### src/rtl/sdram_sched.sv
// SDRAM command scheduler: refresh timer plus single-grant arbitration of refresh, write and read engines.
// Optional macro SDRAM_SCHED_RR_EN selects round-robin write/read tie-breaking (default: write wins).
module sdram_sched #(
  parameter int REF_CYCLES = 750
) (
  input  logic       sys_clk,
  input  logic       sys_rst_n,
  input  logic       init_end,
  input  logic       wr_req,
  input  logic       rd_req,
  input  logic       aref_end,
  input  logic       wr_end,
  input  logic       rd_end,
  output logic       aref_en,
  output logic       wr_en,
  output logic       rd_en,
  output logic [2:0] state,
  output logic       ref_overrun
);

  typedef enum logic [2:0] {
    IDLE  = 3'd0,
    ARBIT = 3'd1,
    AREF  = 3'd2,
    WRITE = 3'd3,
    READ  = 3'd4
  } state_t;

  localparam logic [9:0] REF_LAST = 10'(REF_CYCLES - 1);

  state_t     cur;
  state_t     nxt;
  logic [9:0] ref_cnt;
  logic       aref_pend;
  logic       wrap;
  logic       aref_clr;
  logic       wr_wins;

  assign wrap     = (cur != IDLE) && (ref_cnt == REF_LAST);
  assign aref_clr = (cur == AREF) && aref_end;
  assign state    = cur;

  // Refresh timer; a wrap on the same edge as aref_end re-arms the pending flag without an overrun.
  always_ff @(posedge sys_clk or negedge sys_rst_n) begin
    if (!sys_rst_n) begin
      ref_cnt     <= '0;
      aref_pend   <= 1'b0;
      ref_overrun <= 1'b0;
    end else begin
      if (cur == IDLE)
        ref_cnt <= '0;
      else if (wrap)
        ref_cnt <= '0;
      else
        ref_cnt <= ref_cnt + 10'd1;
      aref_pend <= wrap | (aref_pend & ~aref_clr);
      if (wrap && aref_pend && !aref_clr)
        ref_overrun <= 1'b1;
    end
  end

`ifdef SDRAM_SCHED_RR_EN
  // last_grant: 1 = read served last, so write wins the first tie after reset.
  logic last_grant;

  always_ff @(posedge sys_clk or negedge sys_rst_n) begin
    if (!sys_rst_n)
      last_grant <= 1'b1;
    else if (cur == ARBIT && nxt == WRITE)
      last_grant <= 1'b0;
    else if (cur == ARBIT && nxt == READ)
      last_grant <= 1'b1;
  end

  assign wr_wins = last_grant;
`else
  assign wr_wins = 1'b1;
`endif

  always_ff @(posedge sys_clk or negedge sys_rst_n) begin
    if (!sys_rst_n)
      cur <= IDLE;
    else
      cur <= nxt;
  end

  always_comb begin
    nxt = cur;
    case (cur)
      IDLE:  if (init_end) nxt = ARBIT;
      ARBIT: begin
        if (aref_pend)
          nxt = AREF;
        else if (wr_req && (!rd_req || wr_wins))
          nxt = WRITE;
        else if (rd_req)
          nxt = READ;
      end
      AREF:  if (aref_end) nxt = ARBIT;
      WRITE: if (wr_end)   nxt = ARBIT;
      READ:  if (rd_end)   nxt = ARBIT;
      default: nxt = IDLE;
    endcase
  end

  // Grants are registered from the next state so they track the state register exactly.
  always_ff @(posedge sys_clk or negedge sys_rst_n) begin
    if (!sys_rst_n) begin
      aref_en <= 1'b0;
      wr_en   <= 1'b0;
      rd_en   <= 1'b0;
    end else begin
      aref_en <= (nxt == AREF);
      wr_en   <= (nxt == WRITE);
      rd_en   <= (nxt == READ);
    end
  end

endmodule
### config.mk
export PLATFORM = asap7
export DESIGN_NAME = sdram_sched
export DESIGN_NICKNAME = d
export VERILOG_FILES = /design/src/rtl/sdram_sched.sv
export SDC_FILE = /design/constraint.sdc
export NUM_CORES = 1
export LEC_CHECK = 0
export BUFFER_PORTS_ARGS = -buffer_cell BUFx2_ASAP7_75t_R
export CORE_UTILIZATION = 55
export CORNER = BC
export DETAILED_ROUTE_END_ITERATION = 6
export PLACE_DENSITY = 0.82
export REMOVE_ABC_BUFFERS = 1
export SLEW_MARGIN = 20
export SYNTH_ARGS = -nofsm -noshare
export SYNTH_HDL_FRONTEND = slang
export SYNTH_SLANG_ARGS = --single-unit
### constraint.sdc
# times in ps, capacitances in fF
create_clock -name sys_clk -period 220 [get_ports sys_clk]
set_input_delay 11 -clock sys_clk [delete_from_list [all_inputs] [get_ports sys_clk]]
set_output_delay 11 -clock sys_clk [all_outputs]
set_load 0.5 [all_outputs]
== Word level (Yosys, flattened, before mapping) ==
Index checks and enable logic that the tools add are counted.
Word-level totals
  flip-flop bits (word level): 18
  logic and storage cells: 36
  input bits: 8
Operators by class
  multiplexer cells: 10
  add/subtract/negate cells: 1
  equal/unequal tests: 8
  reduce and logical (&&, ||, !) cells: 7
  bitwise operators: 3
Operators with widths (number)
  $mux W3: 7
  $mux W10: 2
  $pmux W3 S5: 1
  $eq A3 B2 Y1 const B: 4
  $add A10 B1 Y10 const B: 1
  $eq A10 B10 Y1 const B: 1
  $eq A3 B3 Y1 const B: 2
  $logic_and A1 B1 Y1: 4
  $eq A3 B1 Y1 const B: 1
  $logic_not A3 Y1: 1
  $reduce_bool A3 Y1: 1
  $and A1 B1 Y1: 1
  $logic_not A1 Y1: 1
  $not A1 Y1: 1
  $or A1 B1 Y1: 1

== Depth between registers and ports, before layout ==
Gate-level depths: netlist of run 1.
  word-level depth: 5
  mapped depth: 6
  gate-level depth less buffers: 5

== Least setup slack after synthesis of run 1 ==
No wires, ideal clock.
  path kind: register to register
  start point: register ref_cnt[0]
  end point: register ref_cnt[8]
  period minus slack after synthesis: 181.3 ps
  path buffers: 0
  cell stages (with the launch flop): 5
  data arrival time: 166.7 ps
  slack: 38.7 ps
  library setup time: 14.7 ps
  cell sequence: DFFASRHQNx1 -> OR5x1 -> OR3x1 -> XOR2x2 -> AND2x2
On the way
  cells in the longest elaborated chain, start to end: 4
  elaborated cells between the ends (all ways): 5
  classes of those cells: 1 x add/sub; 1 x eq/ne; 2 x mux; 1 x reduce/logical
RTL lines
  start: declaration: line 33  | logic [9:0] ref_cnt;
  start signal: assignment: line 55  | ref_cnt <= ref_cnt + 10'd1;
  parallel branches: the longest is 2 deep, another holds $add A10 B1 Y10
  $mux W10 *: line 52  | else if (wrap)
  $mux W10 *: line 50  | if (cur == IDLE)
Every way passes the cells marked *.
A chain may end at the register's enable or synchronous reset.

== Final worst setup path of run 1 ==
Same ends and word-level chain as after synthesis.

==> results of run 1 <==
==> kinds of logic (layout without fill, tap and decap cells) <==
family          after synthesis  in the layout
buf+inv                      13             34
simple gates                 38             38
other cells                   1             17
flops                        17             17
compound gates               12             12
xor+xnor                      2              2
==> where the power goes <==
| part | switching [W] | internal, W |
|---|---|---|
| Sequential | 0.0000319 | 0.000121 |
| Combinational | 0.0000707 | 0.0000860 |
| Clock | 0.0000351 | 0.0000243 |
| Total | 0.000138 | 0.000232 |
==> through the flow <==
| stage | hold WS (ps) | power, W | util (%) |
|---|---|---|---|
| global placement | 17.33 | 0.0003070 | 69.17 |
| floorplan | -5.904 | 0.0002750 | - |
| CTS | 0.6053 | 0.0003691 | 71.87 |
| finish | 3.579 | 0.0003694 | 72.21 |
| global route | 2.798 | 0.0003829 | 72.21 |
| detailed placement | 17.27 | 0.0003089 | 69.17 |
==> repair_timing <==
action | in CTS | in global routing
endpoints found under the hold margin | 19 | 1
setup buffers | 0 | 0
hold buffers | 4 | 1
==> area by class of cell <==
cell class,count,share of cell area [%]
Tie cell,17,4.775
Tap cell,34,6.367
Clock buffer,4,1.873
Multi-Input combinational cell,52,33.61
Timing Repair Buffer,19,8.895
Inverter,11,3.090
Sequential cell,17,41.39
==> final timing paths <==
path	slack, ps	from	to
worst min register to register	38	ref_overrun	ref_overrun
worst min-delay path	4	sys_rst_n	ref_cnt[3]
worst max register to register	28	ref_cnt[0]	ref_cnt[8]
max in group asynchronous	203	sys_rst_n	state[0]
worst max-delay path	28	ref_cnt[0]	ref_cnt[8]
min in group sys_clk	9	wr_req	state[0]
==> sequential cells by signal, indices dropped and copies added (netlist names) <==
signal       count
state            3
ref_cnt         10
aref_pend        1
ref_overrun      1
wr_en            1
aref_en          1
==> synthesized netlist by cell type, drive strengths merged <==
master     instances  area share [%]
DFFASRHQN         17              52
INV               11             3.9
NAND2             11             7.8
AND2               7             5.4
AND3               7             5.0
OA211              4             3.8
OR2                4             2.8
OR3                4             2.8
OAI21              3             2.8
AO21               2             1.4
BUF                2             1.3
OR5                2             1.9
XOR2               2             2.6
AND4               1            0.83
AO22               1             1.1
AO32               1            0.94
AOI221             1             1.7
NOR2               1            0.71
OR4                1            0.83
TIEHI              1            0.35
==> layer usage <==
layer | wire (um) | vias to the layer above
M5 | 9 | 0
M7 | 0 | -
M4 | 18 | 15
M6 | 0 | 0
M3 | 90 | 55
M1 | - | 333
M2 | 68 | 447
==> critical path, cell delays in order, from the launching register on <==
cell and delay [ps]:
DFFASRHQNx1 58, OR5x1 46, OR3x1 33, XOR2x2 28
AND2x2 14
==> run_results.csv, run 1 <==
group,metric,value,unit
status,status,"finished, final reports clean",
cells_and_area,layout_common_cells,"23 x BUFx2, 17 x DFFASRHQNx1, 17 x TIEHIx1",
placed_design,place_inst,145,
logic_synthesis,ys_types,22,
logic_synthesis,syn-cell-area,12.36,um2
hold_path,holdCritPathClass,"in2async",
critical_path,crit_fanout,6,
timing,rsz0062_at_grt,"false",
global_routing,top_usage_layer,"M2",
cells_and_area,fin_cells,154,
global_routing,use_m4,2.818,%
routing,viasPerCell,5.519,
global_routing,grt_pass1_vias,771,
logic_synthesis,synth_xor_area_share,2.594,%
cells_and_area,final_common_cell,"BUFx2",
timing,finalCriticalPeriod,192.3,ps
floorplanning,initial_core_util,57.34,%
critical_path,crit_arrival,212,ps
routing,antenna_left,0,
global_routing,grtUsagem2,12.34,%
cts,clk_latency,33,ps
placed_design,dp_hpwl,145.3,um
flow_run,cap_violations,0,
cells_and_area,diodes,0,
cells_and_area,nets,129,
cells_and_area,syn_to_final_growth,25.94,%
critical_path,endpoint_kind,"register",
logic_synthesis,synth_seq_cells,17,
cells_and_area,multiInputGateArea,5.234,um2
cts,cts.sinks,17,
global_routing,m3_usage,10.92,%
placed_design,place.gp.congestion,0.4726,
routing,drc,0,
timing,relSlewSlack,83.48,%
routing,vias,850,
floorplanning,core,21.56,um2
timing,slew_viol_final,0,
logic_synthesis,synth-seq-area-share,52.12,%
cts,ctsLongestPathBuffers,2,
cells_and_area,ff_latch_area,6.444,um2
global_routing,grt_max_degree,18,
floorplanning,row_count,17,
floorplanning,dieArea,45.44,um2
cts,cts_buffers,3,
routing,drt_iter0_drc,25,
timing,fin_skew,2.762,ps
cts,htree_levels,1,
logic_synthesis,synth-simple-area-share,28.07,%
power_and_ir_drop,power_leakage,6.926,nW
floorplanning,die_h,6.741,um
timing,setup_viol,0,
cells_and_area,drive_gt1_share,33.33,%
routing,routed_wl,187,um
floorplanning,ios,15,
logic_synthesis,synth_comb_area_leader,"simple AND/OR/NAND/NOR gates",
floorplanning,dieWidth,6.741,um
placed_design,dpl_cell_area,14.92,um2
timing,fin_setup_tns,0,ps
timing,setup_ws,27.68,ps
cells_and_area,final_cell_area,15.57,um2
cts,cts_tree,"done",
critical_path,cp_data_required_time,240,ps
critical_path,reg2reg_depth,4,
routing,wire_per_inst,1.214,um
logic_synthesis,synthCells,83,
global_routing,grt.overflow.total,0,
power_and_ir_drop,power.density,23720,mW/mm2
logic_synthesis,synthAdderAreaFrac,0,%
cts,post_cts_resize_count,0,
power_and_ir_drop,ir_drop,10.17,mV
cts,root_buffer,"BUFx2",
placed_design,place_ws,32.26,ps
routing,drt_first_pass_iters,2,
logic_synthesis,synth_compound_area_share,11.67,%
global_routing,grt_usage,5.794,%
critical_path,worstSetupPathType,"reg2reg",
cts,clk_pin_slew,21,ps
global_routing,grt_first_pass_wirelength,313,um
cells_and_area,fillCellCount,101,
timing,finalCritPeriodShare,87.42,%
timing,fmaxAchievable,5200,MHz
placed_design,port_buffers,14,
timing,worstMarginPinSlew,52.87,ps
timing,hold_violations,0,
logic_synthesis,ys_warn_count,1,
logic_synthesis,synth_area_per_cell,0.1490,um2
critical_path,crit_path_start_kind,"register",
Power figures use the tool's default switching activity.
==> inputs of run 2 (changes only) <==
--- a/config.mk
+++ b/config.mk
@@ -5,11 +5,11 @@
 export SDC_FILE = /design/constraint.sdc
 export NUM_CORES = 1
 export LEC_CHECK = 0
-export BUFFER_PORTS_ARGS = -buffer_cell BUFx2_ASAP7_75t_R
-export CORE_UTILIZATION = 55
+export CORE_UTILIZATION = 59
 export CORNER = BC
 export DETAILED_ROUTE_END_ITERATION = 6
-export PLACE_DENSITY = 0.82
+export DONT_BUFFER_PORTS = 1
+export PLACE_DENSITY = 0.8
 export REMOVE_ABC_BUFFERS = 1
 export SLEW_MARGIN = 20
 export SYNTH_ARGS = -nofsm -noshare
==> run 2 against run 1 <==
  * Clock power is 3% lower
  * Sequential share of layout area is 1.7 points higher
  * Critical path depth stayed put
  * Total power is 1.8% lower
  * Combinational power hardly changed
  * Critical endpoint unchanged
  * Worst hold slack worse by 2.3 ps
  * Register-to-register slack hardly changed
  * Global-route usage is 0.10 points lower
  * Clock skew is 0.40 ps lower
  * Highest routed layer unchanged
  * Via count is 4.4% lower
  * Utilization is 4.1 points higher
  * Setup slack better by 0.85 ps
==> run_results.csv, run 2 (synthesis results as in run 1) <==
group,metric,value,unit
placed_design,place_ws,32.84,ps
floorplanning,row_count,16,
timing,finalCriticalPeriod,191.5,ps
cts,root_buffer,"BUFx2",
power_and_ir_drop,ir_drop,9.203,mV
critical_path,endpoint_kind,"register",
floorplanning,ios,15,
cells_and_area,diodes,0,
cells_and_area,syn_to_final_growth,20.87,%
critical_path,crit_fanout,6,
floorplanning,dieWidth,6.577,um
placed_design,dp_hpwl,137.5,um
routing,top_layer_used,"M5",
cts,clk_latency,32,ps
cts,ctsLongestPathBuffers,2,
timing,hold_violations,0,
floorplanning,dieArea,43.26,um2
critical_path,worstSetupPathType,"reg2reg",
critical_path,reg2reg_to,"ref_cnt[8]",
timing,fin_skew,2.362,ps
global_routing,grt_pass1_vias,779,
cts,cts_tree,"done",
routing,drc,0,
placed_design,dpl_cell_area,13.92,um2
global_routing,grt.overflow.total,0,
cts,htree_levels,1,
cts,cts_setup_buffers,0,
power_and_ir_drop,power_leakage,6.534,nW
timing,fmaxAchievable,5223,MHz
routing,routed_wl,179,um
routing,wl_m2,61,um
critical_path,crit_arrival,210,ps
cells_and_area,layout_common_cells,"17 x DFFASRHQNx1, 17 x TIEHIx1, 14 x BUFx2",
routing,drt_iter0_drc,26,
timing,setup_ws,28.54,ps
timing,finalCritPeriodShare,87.03,%
placed_design,place.gp.congestion,0.4874,
critical_path,crit_path_start_kind,"register",
cts,cts.sinks,17,
hold_path,min_to,"state[1]",
floorplanning,initial_core_util,63.09,%
cells_and_area,largest_reg_flops,10,
power_and_ir_drop,p_int,0.0002280,W
timing,slew_viol_final,0,
hold_path,holdCritPathClass,"in2reg",
hold_path,whs_path_depth,3,
cells_and_area,top_register,"ref_cnt",
global_routing,grt_max_degree,18,
power_and_ir_drop,seq_power_share,41.1,%
timing,relSlewSlack,83.41,%
routing,vias,813,
routing,viasPerCell,5.646,
power_and_ir_drop,power.density,24280,mW/mm2
flow_run,cap_violations,0,
cells_and_area,nets,121,
routing,antenna_left,0,
routing,wl_m4,23,um
critical_path,reg2reg_setup_slack,29,ps
timing,setup_viol,0,
power_and_ir_drop,p_comb_share,43.0,%
critical_path,r2r_start,"ref_cnt[0]",
global_routing,grt_first_pass_wirelength,307,um
global_routing,grt_usage,5.693,%
cells_and_area,final_cell_area,14.94,um2
power_and_ir_drop,sw_frac_of_total,37.17,%
status,status,"finished, final reports clean",
critical_path,reg2reg_depth,4,
timing,worstMarginPinSlew,53.08,ps
timing,fin_setup_tns,0,ps
critical_path,cp_data_required_time,239,ps
cts,clk_pin_slew,20,ps
timing,rsz0062_at_grt,"false",
placed_design,port_buffers,0,
power_and_ir_drop,pwr-share-clk,15.9,%
cells_and_area,drive_gt1_share,28.57,%
hold_path,min-delay-start,"aref_end",
floorplanning,die_h,6.577,um
routing,drt_first_pass_iters,3,
power_and_ir_drop,power_switching,0.0001348,W
routing,wire_per_inst,1.243,um
cts,cts_buffers,3,
floorplanning,core,19.60,um2
routing,detailroute.wirelength.m3,85,um
[run 2: how the worst max path moves through the flow]
stage | start | to | slack, ps
CTS | ref_cnt[0] | ref_cnt[8] | 29
finish | ref_cnt[0] | ref_cnt[8] | 29
global route | ref_cnt[0] | ref_cnt[8] | 24
floorplan | ref_cnt[0] | ref_cnt[8] | 39
detailed placement | ref_cnt[0] | ref_cnt[8] | 33
global placement | ref_cnt[0] | ref_cnt[8] | 35
[run 2: metal layers]
metal / vias up / global-route usage (%)
M2: 430 / 12.33
M5: 0 / 2.231
M6: 0 / 0
M7: - / 0
M1: 317 / -
M4: 13 / 2.574
M3: 53 / 10.93
[run 2: worst max-delay path, stage by stage, from the launching register on]
cell,delay (ps)
DFFASRHQNx1,58
OR5x1,45
OR3x1,33
XOR2x2,28
AND2x2,14
[run 2: per-stage QoR]
stage               util (%)  std cells  hold WS (ps)  power (W)
floorplan                  -         97        -5.904  0.0002750
global placement       71.06        130        -5.618  0.0002918
detailed placement     71.06        130        -5.655  0.0002940
CTS                    76.26        144        0.2201  0.0003639
global route           76.26        144        0.1319  0.0003773
finish                 76.26        144         1.275  0.0003628
[run 2: area by class of cell]
| cell class | instances | area, um2 |
|---|---|---|
| inverter | 11 | 0.4811 |
| clock buffer | 4 | 0.2916 |
| multi-input combinational | 52 | 5.234 |
| sequential | 17 | 6.444 |
| tap | 32 | 0.9331 |
| fill | 85 | 4.651 |
| timing repair buffer | 11 | 0.8165 |
| tie | 17 | 0.7436 |
[run 2: what timing repair did]
action                    CTS  global route
hold buffers               10             0
hold endpoints to repair   22             0
resized for setup           0             0
[run 2: power by group through the flow]
stage                     registers (W)  clock network [W]  logic, W
after floorplan                0.000152                  0  0.000123
after global placement         0.000151                  0  0.000141
final                          0.000149          0.0000578  0.000156
after CTS                      0.000149          0.0000592  0.000156
after detailed placement       0.000152                  0  0.000142
after global routing           0.000151          0.0000631  0.000163
